[config.mk]
export PLATFORM = asap7
export DESIGN_NAME = mem_port_arbiter_flat
export DESIGN_NICKNAME = d
export VERILOG_FILES = /design/src/rtl/mem_port_arbiter_if.sv /design/src/rtl/mem_port_arbiter.sv /design/src/flat_wrapper.sv
export SDC_FILE = /design/constraint.sdc
export NUM_CORES = 1
export LEC_CHECK = 0
export CAP_MARGIN = 10
export CORE_MARGIN = 1.5
export CORE_UTILIZATION = 35
export CORNER = BC
export CTS_CLUSTER_DIAMETER = 25
export CTS_CLUSTER_SIZE = 8
export DETAILED_ROUTE_END_ITERATION = 16
export DONT_BUFFER_PORTS = 1
export GPL_TIMING_DRIVEN = 0
export SLEW_MARGIN = 30
export SYNTH_ARGS = -nofsm -noshare
export SYNTH_HDL_FRONTEND = slang
export SYNTH_SLANG_ARGS = --single-unit
[constraint.sdc]
# times in ps, capacitances in fF
create_clock -name clock -period 410 [get_ports clock]
set_input_delay 61.5 -clock clock [delete_from_list [all_inputs] [get_ports clock]]
set_output_delay 61.5 -clock clock [all_outputs]
set_load 2 [all_outputs]
[src/rtl/mem_port_arbiter_if.sv]
// mem_port_arbiter_if: bundles the IFU, LSU and downstream memory port
// signals of mem_port_arbiter. The "master" modport is the arbiter's view
// (it masters the memory port and answers the core); "slave" is the
// surrounding environment (core requesters plus memory).
interface mem_port_arbiter_if #(
  parameter int ADDR_W = 32,
  parameter int DATA_W = 32
);
  logic              ifu_reqValid;
  logic [ADDR_W-1:0] ifu_addr;
  logic              ifu_respValid;
  logic [DATA_W-1:0] ifu_rdata;

  logic              lsu_reqValid;
  logic [ADDR_W-1:0] lsu_addr;
  logic              lsu_wen;
  logic [DATA_W-1:0] lsu_wdata;
  logic [3:0]        lsu_wmask;
  logic [1:0]        lsu_size;
  logic              lsu_respValid;
  logic [DATA_W-1:0] lsu_rdata;

  logic              mem_reqValid;
  logic [ADDR_W-1:0] mem_addr;
  logic              mem_wen;
  logic [DATA_W-1:0] mem_wdata;
  logic [3:0]        mem_wmask;
  logic [1:0]        mem_size;
  logic              mem_respValid;
  logic [DATA_W-1:0] mem_rdata;

  logic              err_timeout;

  modport master (
    input  ifu_reqValid, ifu_addr,
    input  lsu_reqValid, lsu_addr, lsu_wen, lsu_wdata, lsu_wmask, lsu_size,
    input  mem_respValid, mem_rdata,
    output ifu_respValid, ifu_rdata,
    output lsu_respValid, lsu_rdata,
    output mem_reqValid, mem_addr, mem_wen, mem_wdata, mem_wmask, mem_size,
    output err_timeout
  );

  modport slave (
    output ifu_reqValid, ifu_addr,
    output lsu_reqValid, lsu_addr, lsu_wen, lsu_wdata, lsu_wmask, lsu_size,
    output mem_respValid, mem_rdata,
    input  ifu_respValid, ifu_rdata,
    input  lsu_respValid, lsu_rdata,
    input  mem_reqValid, mem_addr, mem_wen, mem_wdata, mem_wmask, mem_size,
    input  err_timeout
  );
endinterface

[src/rtl/mem_port_arbiter.sv]
// mem_port_arbiter: shares one memory port between IFU and LSU with one
// outstanding request at a time and alternating grants under contention.
// Optional build macro ARB_TIMEOUT_EN adds a WAIT-state watchdog that forces
// a 32'hdeadbeef response and pulses err_timeout after TIMEOUT_CYCLES.
module mem_port_arbiter #(
  parameter int ADDR_W         = 32,
  parameter int DATA_W         = 32,
  parameter int TIMEOUT_CYCLES = 1024
) (
  input  logic               clock,
  input  logic               reset,
  mem_port_arbiter_if.master bus
);

  typedef enum logic [1:0] {
    S_IDLE  = 2'd0,
    S_ISSUE = 2'd1,
    S_WAIT  = 2'd2,
    S_RESP  = 2'd3
  } state_t;

  localparam logic       GRANT_IFU = 1'b0;
  localparam logic       GRANT_LSU = 1'b1;
  localparam logic [1:0] IFU_SIZE  = 2'b10;

`ifdef ARB_TIMEOUT_EN
  localparam logic [15:0]       TIMEOUT_LAST = 16'(TIMEOUT_CYCLES - 1);
  localparam logic [DATA_W-1:0] TIMEOUT_DATA = DATA_W'(32'hdeadbeef);
  logic [15:0] wait_cnt_q, wait_cnt_d;
`else
  localparam int unused_timeout_cycles = TIMEOUT_CYCLES;
`endif

  state_t            state_q, state_d;
  logic              grant_q, grant_d;
  logic              last_q, last_d;
  logic              mem_req_q, mem_req_d;
  logic [ADDR_W-1:0] mem_addr_q, mem_addr_d;
  logic              mem_wen_q, mem_wen_d;
  logic [DATA_W-1:0] mem_wdata_q, mem_wdata_d;
  logic [3:0]        mem_wmask_q, mem_wmask_d;
  logic [1:0]        mem_size_q, mem_size_d;
  logic              ifu_resp_q, ifu_resp_d;
  logic [DATA_W-1:0] ifu_rdata_q, ifu_rdata_d;
  logic              lsu_resp_q, lsu_resp_d;
  logic [DATA_W-1:0] lsu_rdata_q, lsu_rdata_d;
  logic              err_q, err_d;
  logic              pick_lsu;

  // LSU wins when it is alone, or when both wait and IFU was served last.
  assign pick_lsu = bus.lsu_reqValid & (~bus.ifu_reqValid | (last_q == GRANT_IFU));

  // Next-state, request latching and response capture for the transaction FSM.
  always_comb begin
    state_d     = state_q;
    grant_d     = grant_q;
    last_d      = last_q;
    mem_req_d   = 1'b0;
    mem_addr_d  = mem_addr_q;
    mem_wen_d   = mem_wen_q;
    mem_wdata_d = mem_wdata_q;
    mem_wmask_d = mem_wmask_q;
    mem_size_d  = mem_size_q;
    ifu_resp_d  = 1'b0;
    ifu_rdata_d = ifu_rdata_q;
    lsu_resp_d  = 1'b0;
    lsu_rdata_d = lsu_rdata_q;
    err_d       = 1'b0;
`ifdef ARB_TIMEOUT_EN
    wait_cnt_d  = wait_cnt_q;
`endif
    case (state_q)
      S_IDLE: begin
        if (bus.ifu_reqValid || bus.lsu_reqValid) begin
          grant_d   = pick_lsu;
          last_d    = pick_lsu;
          mem_req_d = 1'b1;
          state_d   = S_ISSUE;
          if (pick_lsu) begin
            mem_addr_d  = bus.lsu_addr;
            mem_wen_d   = bus.lsu_wen;
            mem_wdata_d = bus.lsu_wdata;
            mem_wmask_d = bus.lsu_wmask;
            mem_size_d  = bus.lsu_size;
          end else begin
            mem_addr_d  = bus.ifu_addr;
            mem_wen_d   = 1'b0;
            mem_wdata_d = {DATA_W{1'b0}};
            mem_wmask_d = 4'b0000;
            mem_size_d  = IFU_SIZE;
          end
        end else begin
          state_d = S_IDLE;
        end
      end
      S_ISSUE: begin
        state_d = S_WAIT;
`ifdef ARB_TIMEOUT_EN
        wait_cnt_d = 16'd0;
`endif
      end
      S_WAIT: begin
        if (bus.mem_respValid) begin
          state_d = S_RESP;
          if (grant_q == GRANT_LSU) begin
            lsu_rdata_d = bus.mem_rdata;
            lsu_resp_d  = 1'b1;
          end else begin
            ifu_rdata_d = bus.mem_rdata;
            ifu_resp_d  = 1'b1;
          end
        end
`ifdef ARB_TIMEOUT_EN
        else if (wait_cnt_q == TIMEOUT_LAST) begin
          state_d = S_RESP;
          err_d   = 1'b1;
          if (grant_q == GRANT_LSU) begin
            lsu_rdata_d = TIMEOUT_DATA;
            lsu_resp_d  = 1'b1;
          end else begin
            ifu_rdata_d = TIMEOUT_DATA;
            ifu_resp_d  = 1'b1;
          end
        end else begin
          wait_cnt_d = wait_cnt_q + 16'd1;
        end
`else
        else begin
          state_d = S_WAIT;
        end
`endif
      end
      S_RESP: begin
        // Requests seen during the response cycle are deliberately ignored.
        state_d = S_IDLE;
      end
      default: begin
        state_d = S_IDLE;
      end
    endcase
  end

  // State and output registers; reset abandons any in-flight transaction.
  always_ff @(posedge clock or posedge reset) begin
    if (reset) begin
      state_q     <= S_IDLE;
      grant_q     <= GRANT_IFU;
      last_q      <= GRANT_IFU;
      mem_req_q   <= 1'b0;
      mem_addr_q  <= {ADDR_W{1'b0}};
      mem_wen_q   <= 1'b0;
      mem_wdata_q <= {DATA_W{1'b0}};
      mem_wmask_q <= 4'b0000;
      mem_size_q  <= 2'b00;
      ifu_resp_q  <= 1'b0;
      ifu_rdata_q <= {DATA_W{1'b0}};
      lsu_resp_q  <= 1'b0;
      lsu_rdata_q <= {DATA_W{1'b0}};
      err_q       <= 1'b0;
`ifdef ARB_TIMEOUT_EN
      wait_cnt_q  <= 16'd0;
`endif
    end else begin
      state_q     <= state_d;
      grant_q     <= grant_d;
      last_q      <= last_d;
      mem_req_q   <= mem_req_d;
      mem_addr_q  <= mem_addr_d;
      mem_wen_q   <= mem_wen_d;
      mem_wdata_q <= mem_wdata_d;
      mem_wmask_q <= mem_wmask_d;
      mem_size_q  <= mem_size_d;
      ifu_resp_q  <= ifu_resp_d;
      ifu_rdata_q <= ifu_rdata_d;
      lsu_resp_q  <= lsu_resp_d;
      lsu_rdata_q <= lsu_rdata_d;
      err_q       <= err_d;
`ifdef ARB_TIMEOUT_EN
      wait_cnt_q  <= wait_cnt_d;
`endif
    end
  end

  assign bus.mem_reqValid  = mem_req_q;
  assign bus.mem_addr      = mem_addr_q;
  assign bus.mem_wen       = mem_wen_q;
  assign bus.mem_wdata     = mem_wdata_q;
  assign bus.mem_wmask     = mem_wmask_q;
  assign bus.mem_size      = mem_size_q;
  assign bus.ifu_respValid = ifu_resp_q;
  assign bus.ifu_rdata     = ifu_rdata_q;
  assign bus.lsu_respValid = lsu_resp_q;
  assign bus.lsu_rdata     = lsu_rdata_q;
  assign bus.err_timeout   = err_q;

endmodule
[src/flat_wrapper.sv]
// flat-port wrapper written by rule: the top's interface ports become plain ports
module mem_port_arbiter_flat 
#(
  parameter int ADDR_W         = 32,
  parameter int DATA_W         = 32,
  parameter int TIMEOUT_CYCLES = 1024
)
  (clock, reset, bus_ifu_reqValid, bus_ifu_addr, bus_lsu_reqValid, bus_lsu_addr, bus_lsu_wen, bus_lsu_wdata, bus_lsu_wmask, bus_lsu_size, bus_mem_respValid, bus_mem_rdata, bus_ifu_respValid, bus_ifu_rdata, bus_lsu_respValid, bus_lsu_rdata, bus_mem_reqValid, bus_mem_addr, bus_mem_wen, bus_mem_wdata, bus_mem_wmask, bus_mem_size, bus_err_timeout);
  mem_port_arbiter_if #(.ADDR_W(ADDR_W), .DATA_W(DATA_W)) bus_i ();
  input  logic clock;
  input  logic reset;
  input wire logic [$bits(bus_i.ifu_reqValid)-1:0] bus_ifu_reqValid;
  input wire logic [$bits(bus_i.ifu_addr)-1:0] bus_ifu_addr;
  input wire logic [$bits(bus_i.lsu_reqValid)-1:0] bus_lsu_reqValid;
  input wire logic [$bits(bus_i.lsu_addr)-1:0] bus_lsu_addr;
  input wire logic [$bits(bus_i.lsu_wen)-1:0] bus_lsu_wen;
  input wire logic [$bits(bus_i.lsu_wdata)-1:0] bus_lsu_wdata;
  input wire logic [$bits(bus_i.lsu_wmask)-1:0] bus_lsu_wmask;
  input wire logic [$bits(bus_i.lsu_size)-1:0] bus_lsu_size;
  input wire logic [$bits(bus_i.mem_respValid)-1:0] bus_mem_respValid;
  input wire logic [$bits(bus_i.mem_rdata)-1:0] bus_mem_rdata;
  output wire logic [$bits(bus_i.ifu_respValid)-1:0] bus_ifu_respValid;
  output wire logic [$bits(bus_i.ifu_rdata)-1:0] bus_ifu_rdata;
  output wire logic [$bits(bus_i.lsu_respValid)-1:0] bus_lsu_respValid;
  output wire logic [$bits(bus_i.lsu_rdata)-1:0] bus_lsu_rdata;
  output wire logic [$bits(bus_i.mem_reqValid)-1:0] bus_mem_reqValid;
  output wire logic [$bits(bus_i.mem_addr)-1:0] bus_mem_addr;
  output wire logic [$bits(bus_i.mem_wen)-1:0] bus_mem_wen;
  output wire logic [$bits(bus_i.mem_wdata)-1:0] bus_mem_wdata;
  output wire logic [$bits(bus_i.mem_wmask)-1:0] bus_mem_wmask;
  output wire logic [$bits(bus_i.mem_size)-1:0] bus_mem_size;
  output wire logic [$bits(bus_i.err_timeout)-1:0] bus_err_timeout;
  assign bus_i.ifu_reqValid = bus_ifu_reqValid;
  assign bus_i.ifu_addr = bus_ifu_addr;
  assign bus_i.lsu_reqValid = bus_lsu_reqValid;
  assign bus_i.lsu_addr = bus_lsu_addr;
  assign bus_i.lsu_wen = bus_lsu_wen;
  assign bus_i.lsu_wdata = bus_lsu_wdata;
  assign bus_i.lsu_wmask = bus_lsu_wmask;
  assign bus_i.lsu_size = bus_lsu_size;
  assign bus_i.mem_respValid = bus_mem_respValid;
  assign bus_i.mem_rdata = bus_mem_rdata;
  assign bus_ifu_respValid = bus_i.ifu_respValid;
  assign bus_ifu_rdata = bus_i.ifu_rdata;
  assign bus_lsu_respValid = bus_i.lsu_respValid;
  assign bus_lsu_rdata = bus_i.lsu_rdata;
  assign bus_mem_reqValid = bus_i.mem_reqValid;
  assign bus_mem_addr = bus_i.mem_addr;
  assign bus_mem_wen = bus_i.mem_wen;
  assign bus_mem_wdata = bus_i.mem_wdata;
  assign bus_mem_wmask = bus_i.mem_wmask;
  assign bus_mem_size = bus_i.mem_size;
  assign bus_err_timeout = bus_i.err_timeout;
  mem_port_arbiter #(.ADDR_W(ADDR_W), .DATA_W(DATA_W), .TIMEOUT_CYCLES(TIMEOUT_CYCLES)) u_core (.clock(clock), .reset(reset), .bus(bus_i));
endmodule
# [After elaboration in Yosys (flattened, before gate mapping)]
# Index checks and enable logic that the tools add are counted.
[word_totals] register_bits=141 in_bits=140 out_inout_bits=139 wordCells=40
[op_classes] n_mux=16 n_eq_ne=3 bitwise=4 reduce_logical=5
[op_table] op="$mux W32" n=2
[op_table] op="$mux W1" n=11
[op_table] op="$pmux W2 S4" n=1
[op_table] op="$reduce_and A3 Y1" n=2
[op_table] op="$eq A2 B2 Y1 const B" n=2
[op_table] op="$mux W4" n=1
[op_table] op="$eq A2 B1 Y1 const B" n=1
[op_table] op="$logic_not A2 Y1" n=1
[op_table] op="$mux W2" n=1
[op_table] op="$not A1 Y1" n=2
[op_table] op="$reduce_and A2 Y1" n=1
[op_table] op="$and A1 B1 Y1" n=1
[op_table] op="$logic_or A1 B1 Y1" n=1
[op_table] op="$or A1 B1 Y1" n=1

# [Depth between registers and ports, before layout]
# Gate-level depths: netlist (run 1).
[logic_depth] ltp_word=4 mapped_depth=6

# [Worst setup path after synthesis (run 1)]
# Ideal clock, no wire load.
[synth_timing] kind="input-to-reg" startpoint="input port bus_mem_respValid" endpoint="register u_core.ifu_rdata_q[10], in the netlist u_core.bus.ifu_rdata[10]" setup_time_ps=14.7 t_arrival_ps=159.2 required_time_ps=395.3 slack_ps=236.2 stages=5 cell_sequence="INVx1 -> OR4x2 -> INVx5 -> BUFx8 -> OA21x2"
[synth_between] elab_chain_len=1
[synth_lines] item="start: declaration" line_no="flat_wrapper.sv:20" source="input wire logic [$bits(bus_i.mem_respValid)-1:0] bus_mem_respValid;"
[synth_lines] item="$reduce_and A3 Y1 (no source line)"
[synth_lines] item="end signal: assignment" line_no="mem_port_arbiter.sv:156" source="ifu_rdata_q <= {DATA_W{1'b0}};"
[synth_lines] item="end signal: assignment" line_no="mem_port_arbiter.sv:174" source="ifu_rdata_q <= ifu_rdata_d;"
[synth_lines] item="end: declaration" line_no="mem_port_arbiter.sv:44" source="logic [DATA_W-1:0] ifu_rdata_q, ifu_rdata_d;"
# Every way passes these cells.
# A chain may end at the register's enable or synchronous reset.

# [Final worst setup path (run 1)]
[layout_timing] startpoint="register u_core.mem_size_q[1], in the netlist u_core.bus.mem_size[1]" endpoint="output port bus_mem_size[1]"
[layout_rtl] item="start: declaration" line_no="mem_port_arbiter.sv:42" source="logic [1:0] mem_size_q, mem_size_d;"
[layout_rtl] item="start signal: assignment" line_no="mem_port_arbiter.sv:172" source="mem_size_q <= mem_size_d;"
[layout_rtl] item="end: declaration" line_no="flat_wrapper.sv:31" source="output wire logic [$bits(bus_i.mem_size)-1:0] bus_mem_size;"
# No word-level cell between the ends.

==> results.sh, run 1 <==
export IMPL_hold_path_class="in2reg"
export IMPL_cap_violations=0
export IMPL_cts_tree="built"
export IMPL_ff2ff_setup_slack_ps=230
export IMPL_routabilityCongestion=0.5433
export IMPL_crit_chain="INVx1"
export IMPL_initial_utilization_pct=35.82
export IMPL_place_inst=864
export IMPL_cp_data_required_time_ps=349
export IMPL_setup_viol=0
export IMPL_core_area_sq_um=258.1
export IMPL_nets=945
export IMPL_hp_start="bus_mem_rdata[18]"
export IMPL_worst_slack_ps=222.3
export IMPL_cts_sinks=141
export IMPL_comb_power_share_pct=40.7
export IMPL_p_int_mw=1.640
export IMPL_die_w_um=19.25
export IMPL_endpoint_kind="output pin"
export IMPL_grt_max_degree=43
export IMPL_power_switching_uw=912.9
export IMPL_post_route_cells_drive_above_1_share_pct=38.63
export IMPL_cp_num_cells=1
export IMPL_syn_area_sq_um=92.45
export IMPL_crit_arrival_ps=126
export IMPL_slew_headroom_pct=73.61
export IMPL_finalHoldViolCount=0
export IMPL_gr_usage_m4_pct=5.749
export IMPL_final_common_cell="INVx1"
export IMPL_cp_max_fo=2
export IMPL_diodes=0
export IMPL_hold_depth=2
export IMPL_p_seq_share_pct=39.0
export IMPL_clkPwrFrac_pct=20.3
export IMPL_synth_seq_area_share_pct=57.81
export IMPL_vias=6199
export IMPL_grt_pass1_vias=5584
export IMPL_ff2ff_path_depth=5
export IMPL_final_min_clock_period_ps=187.7
export IMPL_ys_warn_count=1
export IMPL_syn_avg_cell_area_sq_um=0.1533
export IMPL_async_flop_share_pct=100.0
export IMPL_timing_rr_start="u_core.last_q$_DFFE_PP0P_"
export IMPL_ys_seq_elements=141
export IMPL_slowest_stage="DFFASRHQNx1"
export IMPL_finalCritPeriodShare_pct=45.77
export IMPL_slowest_delay_ps=47
export IMPL_path_class="reg2out"
export IMPL_pre_cts_ws_ps=226.2
export IMPL_yosysUniqueCellTypes=25
export IMPL_grt_overflow=0
export IMPL_detail_route_iter0_violations=134
export IMPL_clock_root_buffer="BUFx4"
export IMPL_insertion_delay_ps=61
export IMPL_whs_endpoint="u_core.bus.ifu_rdata[18]$_DFFE_PP0P_"
export IMPL_r2r_end="u_core.bus.ifu_rdata[20]$_DFFE_PP0P_"
export IMPL_hpwl_mm=1.814
export IMPL_worst_slew_pin_slew_ps=84.46
export IMPL_m2_usage_pct=16.44
export IMPL_dpl_cell_area_sq_um=103.0
export IMPL_powerDensity_mw_per_mm2=22780
export IMPL_final_max_slew_violation_count=0
export IMPL_post_drt_wl_per_cell_um=2.506
export IMPL_drt_wl_total_mm=2.346
export IMPL_cp_top_family="flip-flops"
export IMPL_drc=0
export IMPL_syn_to_final_growth_pct=21.19
export IMPL_layout_common_cells="143 x INVx1, 141 x DFFASRHQNx1, 141 x TIEHIx1"
export IMPL_via_per_inst=6.623
export IMPL_synth_flop_cell="DFFASRHQNx1"
export IMPL_clkTransAtPathRegs_ps=14
export IMPL_power_total_mw=2.553
export IMPL_cts_made_buffers=17
export IMPL_placement_rows=59
export IMPL_dieHeight_um=19.25
export IMPL_final_cells=936
export IMPL_die_area_sq_um=370.6
export IMPL_use_m3_pct=12.17
export IMPL_post_cts_repair_setup_buffers=0
export IMPL_startpoint_type="flop"
export IMPL_switching_share_pct=35.76
export IMPL_syn_inst=603
export IMPL_antenna_left=0
export IMPL_ios=279
export IMPL_grt_busiest_layer="M2"
export IMPL_grt_first_pass_wirelength_mm=3.409
export IMPL_htree_levels=4
export IMPL_critPathBufInv=1
export IMPL_status="finished, final reports clean"
export IMPL_max_freq_mhz=5329
export IMPL_fin_skew_ps=3.103
export IMPL_p_leak_nw=52.46
export IMPL_setup_tns_ps=0
export IMPL_stdcell_area_sq_um=112.0
export IMPL_vdd_ir_drop_max_v=0.005855
export IMPL_whs_ps=10.89
export IMPL_drt_pass1_iterations=4
export IMPL_rsz0062_at_grt="false"
export IMPL_io_buffers=0
export IMPL_post_route_util_pct=43.42
export IMPL_grt_use_total_pct=7.436
export IMPL_hold_buffers=26
export IMPL_clk_path_buf_depth=2
export IMPL_cts_resized=0
-- worst max-delay path by stage --
stage | start | endpoint | slack [ps]
floorplan | reset | u_core.bus.ifu_rdata[0]$_DFFE_PP0P_ | 85
global route | u_core.bus.mem_size[1]$_DFFE_PP0P_ | bus_mem_size[1] | 217
CTS | u_core.bus.mem_size[1]$_DFFE_PP0P_ | bus_mem_size[1] | 221
global placement | reset | u_core.bus.ifu_rdata[26]$_DFFE_PP0P_ | 5
detailed placement | bus_mem_respValid | u_core.bus.ifu_rdata[14]$_DFFE_PP0P_ | 226
finish | u_core.bus.mem_size[1]$_DFFE_PP0P_ | bus_mem_size[1] | 222
-- synth_stat cells (2+ instances only) --
master,count,area (sq um)
AO32x1,38,4.432
OR2x4,2,0.2333
BUFx8,4,0.6998
OR4x2,2,0.2333
BUFx6f,9,1.312
AO21x1,33,2.887
BUFx4f,3,0.3499
OA21x2,65,6.634
INVx1,144,6.299
INVx5,2,0.2041
OA22x2,32,4.666
OAI21x1,2,0.2333
BUFx2,19,1.385
BUFx3,4,0.3499
OR2x2,62,5.424
AND2x2,33,2.887
DFFASRHQNx1,141,53.45
-- state kept, by name (all words and copies together), names as in the netlist, 2 cells and up --
signal / count
u_core.state_q: 2
u_core.bus.mem_addr: 32
u_core.bus.mem_size: 2
u_core.bus.mem_wdata: 32
u_core.bus.mem_wmask: 4
u_core.bus.lsu_rdata: 32
u_core.bus.ifu_rdata: 32
-- metal layers --
metal	wire (um)	vias up
M1	-	2179
M2	819	3358
M3	937	524
M4	443	138
M5	145	0
M6	0	0
M7	0	-
-- power by group through the flow --
| stage | Clock, mW | Combinational, mW | Sequential, mW |
|---|---|---|---|
| 5_1_grt | 0.545 | 1.10 | 1.01 |
| 3_3_place_gp | 0 | 1.04 | 1.01 |
| 2_1_floorplan | 0 | 0.911 | 1.01 |
| 6_report | 0.518 | 1.04 | 0.995 |
| 4_1_cts | 0.529 | 1.05 | 0.996 |
| 3_5_place_dp | 0 | 1.04 | 1.01 |
-- cell type report --
type	instances	area, sq um
Buffer	39	4.097
Tap cell	118	3.441
Multi-Input combinational cell	274	28.26
Inverter	147	6.590
Clock inverter	14	2.522
Timing Repair Buffer	43	3.878
Sequential cell	141	53.45
Clock buffer	18	3.601
Tie cell	142	6.211
Fill cell	1338	146.0
-- kinds of logic (layout without fill, tap and decap cells) --
group	after synthesis	count (layout)	share of synthesized area [%]
AOI/OAI and AO/OA	171	171	20.55
xor gates and xnor gates	1	1	0.1735
buffers and inverters	186	261	11.53
DFF	141	141	57.81
and+or+nand+nor	102	102	9.841
other	2	142	0.09462
Note: power is estimated with default switching activity, not from simulation.
==> run 2: changes to the inputs <==
clock period = 179 ps   (was 410 ps; I/O delays follow)
==> results.sh, run 2 (synthesis results as in run 1) <==
export IMPL_antenna_left=0
export IMPL_syn_to_final_growth_pct=47.50
export IMPL_gr_usage_m4_pct=5.115
export IMPL_cts_made_buffers=17
export IMPL_status="finished, final reports clean"
export IMPL_post_route_cells_drive_above_1_share_pct=56.66
export IMPL_use_m3_pct=13.72
export IMPL_die_area_sq_um=370.6
export IMPL_post_drt_wl_per_cell_um=2.207
export IMPL_grt_use_total_pct=7.775
export IMPL_diodes=0
export IMPL_path_class="reg2reg"
export IMPL_timing_rr_start="u_core.last_q$_DFFE_PP0P_"
export IMPL_cp_data_required_time_ps=235
export IMPL_regArea_sq_um=53.45
export IMPL_cp_max_fo=10
export IMPL_htree_levels=4
export IMPL_clk_path_buf_depth=2
export IMPL_worst_slew_pin_slew_ps=189.6
export IMPL_drc=0
export IMPL_grt_max_degree=53
export IMPL_dieHeight_um=19.25
export IMPL_grt_first_pass_wirelength_mm=3.622
export IMPL_grt_pass1_vias=6405
export IMPL_powerDensity_mw_per_mm2=45350
export IMPL_finalHoldViolCount=0
export IMPL_final_max_slew_violation_count=0
export IMPL_routabilityCongestion=0.5455
export IMPL_cts_tree="built"
export IMPL_cap_violations=0
export IMPL_insertion_delay_ps=65
export IMPL_wl_m3_mm=1.258
export IMPL_placement_rows=59
export IMPL_via_per_inst=6.207
export IMPL_setup_viol=0
export IMPL_m2_usage_pct=17.56
export IMPL_detail_route_iter0_violations=193
export IMPL_core_area_sq_um=258.1
export IMPL_fillers=1183
export IMPL_drt_wl_total_mm=2.812
export IMPL_multi_input_area_sq_um=28.26
export IMPL_cp_startpoint="u_core.last_q$_DFFE_PP0P_"
export IMPL_die_w_um=19.25
export IMPL_rsz0062_at_grt="true"
export IMPL_dpl_cell_area_sq_um=102.7
export IMPL_hpwl_mm=1.790
export IMPL_vias=7908
export IMPL_pre_cts_ws_ps=3.274
export IMPL_crit_arrival_ps=233
export IMPL_post_route_util_pct=52.84
export IMPL_wl_m2_um=941
export IMPL_ios=279
export IMPL_endpoint_kind="flop"
export IMPL_ff2ff_setup_slack_ps=1
export IMPL_io_buffers=0
export IMPL_initial_utilization_pct=35.82
export IMPL_r2r_end="u_core.bus.ifu_rdata[23]$_DFFE_PP0P_"
export IMPL_hold_depth=4
export IMPL_cts_sinks=141
export IMPL_power_total_mw=6.185
export IMPL_clkTransAtPathRegs_ps=13
export IMPL_layout_common_cells="390 x BUFx2, 142 x INVx1, 141 x DFFASRHQNx1, 141 x TIEHIx1, 65 x OA21x2"
export IMPL_setup_tns_ps=0
export IMPL_fin_skew_ps=7.108
export IMPL_grt_overflow=0
export IMPL_p_leak_nw=68.09
export IMPL_hp_start="bus_lsu_wdata[6]"
export IMPL_finalCritPeriodShare_pct=99.20
export IMPL_final_min_clock_period_ps=177.6
export IMPL_hold_path_class="in2reg"
export IMPL_nets=1283
export IMPL_startpoint_type="flop"
export IMPL_route_m4_wl_um=488
export IMPL_max_freq_mhz=5632
export IMPL_ff2ff_path_depth=6
export IMPL_slew_headroom_pct=40.76
export IMPL_stdcell_area_sq_um=136.4
export IMPL_vdd_ir_drop_max_v=0.01242
export IMPL_whs_endpoint="u_core.bus.mem_wdata[6]$_DFFE_PP0P_"
export IMPL_worst_slack_ps=1.434
export IMPL_grt_busiest_layer="M2"
export IMPL_clock_root_buffer="BUFx4"
export IMPL_final_common_cell="BUFx2"
export IMPL_drt_pass1_iterations=4
-- run 2: worst max-delay path by stage --
stage	cells past startpoint	to	slack [ps]
final	6	u_core.bus.ifu_rdata[23]$_DFFE_PP0P_	1
after global routing	6	u_core.bus.ifu_rdata[21]$_DFFE_PP0P_	-1
after CTS	5	u_core.bus.ifu_rdata[22]$_DFFE_PP0P_	0.9
after detailed placement	5	u_core.bus.ifu_rdata[13]$_DFFE_PP0P_	3
after global placement	1	u_core.bus.lsu_rdata[25]$_DFFE_PP0P_	-24
after floorplan	5	u_core.bus.ifu_rdata[10]$_DFFE_PP0P_	17
-- run 2: metal layers --
layer,vias up,part of all wire [%]
M7,-,0
M6,0,0
M5,0,4.4
M4,130,17
M3,737,45
M2,4186,33
M1,2855,-
-- run 2: what timing repair did --
item	CTS	global route
pin swaps	1	5
hold endpoints to repair	186	96
endpoints found under the setup margin	11	63
gates resized for setup	0	10
hold buffers	180	192
setup buffers	1	7
cloned	0	0
-- run 2: power breakdown --
group          total [mW]  leakage [nW]  switching, mW  internal [mW]
logic                2.69          46.7           1.45           1.24
clock network        1.21          4.74          0.538          0.676
registers            2.28          16.7          0.194           2.09
-- run 2: layout make-up --
type | count | share of cell area (%)
buffer | 38 | 3.165
clock buffer | 20 | 2.940
clock inverter | 12 | 1.176
inverter | 147 | 4.854
multi-input combinational | 274 | 20.72
sequential | 141 | 39.20
tap | 118 | 2.523
tie | 142 | 4.555
timing repair buffer | 382 | 20.87
-- run 2: critical path: stages, from the launching register on --
cell and delay, ps:
DFFASRHQNx1 50, INVx1 12, OR4x2 41, BUFx3 20
BUFx6f 15, OR2x2 17, OA21x2 12
-- run 2: per-stage QoR --
step,hold WS (ps),cells
after floorplan,28.67,743
after global placement,29.45,861
after detailed placement,29.31,863
after CTS,-24.06,1076
after global routing,-0.3942,1274
final,0.4271,1274
==> run 3: changes to the inputs <==
PLACE_DENSITY_LB_ADDON = 0.05   (was unset)
==> results.sh, run 3 (synthesis results as in run 1) <==
export IMPL_nets=1280
export IMPL_switching_share_pct=35.39
export IMPL_p_leak_nw=67.59
export IMPL_die_w_um=19.25
export IMPL_p_seq_share_pct=37.4
export IMPL_io_buffers=0
export IMPL_slew_headroom_pct=48.33
export IMPL_grt_pass1_vias=6633
export IMPL_final_cells=1271
export IMPL_whs_ps=2.992
export IMPL_slowest_stage="DFFASRHQNx1"
export IMPL_cpMostUsedCell="BUFx2"
export IMPL_hold_depth=4
export IMPL_critPathBufInv=3
export IMPL_cap_violations=0
export IMPL_clk_path_buf_depth=2
export IMPL_dieHeight_um=19.25
export IMPL_ff2ff_setup_slack_ps=3
export IMPL_wl_m2_um=906
export IMPL_r2r_end="u_core.bus.mem_addr[20]$_DFFE_PP0P_"
export IMPL_comb_power_share_pct=43.4
export IMPL_final_min_clock_period_ps=175.7
export IMPL_wl_m3_mm=1.272
export IMPL_post_route_cells_drive_above_1_share_pct=56.46
export IMPL_fin_skew_ps=3.283
export IMPL_hpwl_mm=1.854
export IMPL_dpl_cell_area_sq_um=102.7
export IMPL_grt_first_pass_wirelength_mm=3.638
export IMPL_slowest_delay_ps=48
export IMPL_htree_levels=4
export IMPL_cp_top_family="buffers and inverters"
export IMPL_rsz0062_at_grt="true"
export IMPL_via_per_inst=6.070
export IMPL_cts_tree="built"
export IMPL_grt_busiest_layer="M2"
export IMPL_routabilityCongestion=0.5458
export IMPL_initial_utilization_pct=35.82
export IMPL_startpoint_type="flop"
export IMPL_cp_max_fo=10
export IMPL_timing_rr_start="u_core.last_q$_DFFE_PP0P_"
export IMPL_insertion_delay_ps=61
export IMPL_place_inst=863
export IMPL_final_max_slew_violation_count=0
export IMPL_power_switching_mw=2.157
export IMPL_hp_start="bus_mem_rdata[8]"
export IMPL_core_area_sq_um=258.1
export IMPL_hold_path_class="in2reg"
export IMPL_placement_rows=59
export IMPL_cts_sinks=141
export IMPL_cp_startpoint="u_core.last_q$_DFFE_PP0P_"
export IMPL_worst_slew_pin_slew_ps=165.4
export IMPL_grt_overflow=0
export IMPL_drc=0
export IMPL_fillers=1285
export IMPL_m2_usage_pct=15.86
export IMPL_ff2ff_path_depth=6
export IMPL_setup_viol=0
export IMPL_grt_max_degree=55
export IMPL_endpoint_kind="flop"
export IMPL_vias=7715
export IMPL_setup_tns_ps=0
export IMPL_antenna_left=0
export IMPL_syn_to_final_growth_pct=47.09
export IMPL_path_class="reg2reg"
export IMPL_crit_chain="BUFx3, OAI21x1, BUFx2, AND2x2, BUFx2, OA22x2"
export IMPL_detail_route_iter0_violations=113
export IMPL_post_drt_wl_per_cell_um=2.145
export IMPL_drt_wl_total_mm=2.726
export IMPL_p_int_mw=3.938
export IMPL_multi_input_area_sq_um=28.26
export IMPL_route_m4_wl_um=359
export IMPL_finalCritPeriodShare_pct=98.14
export IMPL_regArea_sq_um=53.45
export IMPL_use_m3_pct=14.99
export IMPL_max_freq_mhz=5692
export IMPL_drt_pass1_iterations=4
export IMPL_cts_made_buffers=17
export IMPL_stdcell_area_sq_um=136.0
export IMPL_clkTransAtPathRegs_ps=12
export IMPL_diodes=0
export IMPL_vdd_ir_drop_max_v=0.01534
export IMPL_whs_endpoint="u_core.bus.ifu_rdata[8]$_DFFE_PP0P_"
export IMPL_clkPwrFrac_pct=19.2
export IMPL_clock_root_buffer="BUFx4"
export IMPL_die_area_sq_um=370.6
export IMPL_cp_data_required_time_ps=226
export IMPL_final_common_cell="BUFx2"
export IMPL_crit_arrival_ps=222
export IMPL_layout_common_cells="390 x BUFx2, 143 x INVx1, 141 x DFFASRHQNx1, 141 x TIEHIx1, 65 x OA21x2"
export IMPL_finalHoldViolCount=0
export IMPL_grt_use_total_pct=7.873
export IMPL_powerDensity_mw_per_mm2=44820
export IMPL_status="finished, final reports clean"
export IMPL_ios=279
export IMPL_gr_usage_m4_pct=4.829
run 3: worst register-to-register path: stages, from the launching register on:
cell and delay (ps):
DFFASRHQNx1 48, BUFx3 19, OAI21x1 17, BUFx2 28
AND2x2 21, BUFx2 12, OA22x2 16
run 3: worst max path at each step:
stage                     slack, ps                                   end  cells after the start
after floorplan                  17  u_core.bus.ifu_rdata[10]$_DFFE_PP0P_                      5
after global routing             -2   u_core.bus.mem_addr[20]$_DFFE_PP0P_                      5
final                             3   u_core.bus.mem_addr[20]$_DFFE_PP0P_                      6
after CTS                         2  u_core.bus.lsu_rdata[14]$_DFFE_PP0P_                      5
after global placement          -16  u_core.bus.lsu_rdata[16]$_DFFE_PP0P_                      1
after detailed placement          2  u_core.bus.ifu_rdata[27]$_DFFE_PP0P_                      5
run 3: power groups by stage:
stage               registers, mW  logic, mW  clock network (mW)
finish                       2.28       2.65                1.17
global placement             2.32       2.36                   0
detailed placement           2.31       2.39                   0
floorplan                    2.30       2.09                   0
CTS                          2.28       2.54                1.18
global route                 2.30       2.78                1.22
run 3: layout make-up:
| type | count | area share [%] |
|---|---|---|
| plain buffers | 37 | 2.906 |
| clock buffers | 19 | 2.702 |
| clock inverters | 13 | 1.405 |
| inverters | 147 | 4.857 |
| multi-input cells | 274 | 20.78 |
| flip-flops and latches | 141 | 39.31 |
| well taps | 118 | 2.530 |
| tie cells | 142 | 4.567 |
| repair buffers | 380 | 20.95 |
run 3: timing repair:
| item | in CTS | in global routing |
|---|---|---|
| resized for setup | 0 | 8 |
| cloned | 0 | 1 |
| pin swaps | 1 | 3 |
| endpoints found under the hold margin | 180 | 85 |
| hold buffers | 180 | 190 |
| setup endpoints to repair | 11 | 73 |
| setup buffers | 1 | 6 |
run 3: stage by stage:
stage                     setup slack [ps]  power [mW]  util (%)
final                                3.327       6.095     52.69
after global routing                -1.928       6.303     52.69
after CTS                            1.715       6.005     47.08
after detailed placement             1.745       4.701     39.80
after global placement              -16.23       4.681     39.54
after floorplan                      16.97       4.381         -
run 3: metal layers:
metal  up-vias  share of wire, %
M4         151                13
M5           0               6.9
M2        4145                33
M7           -                 0
M6           0                 0
M1        2849                 -
M3         570                47
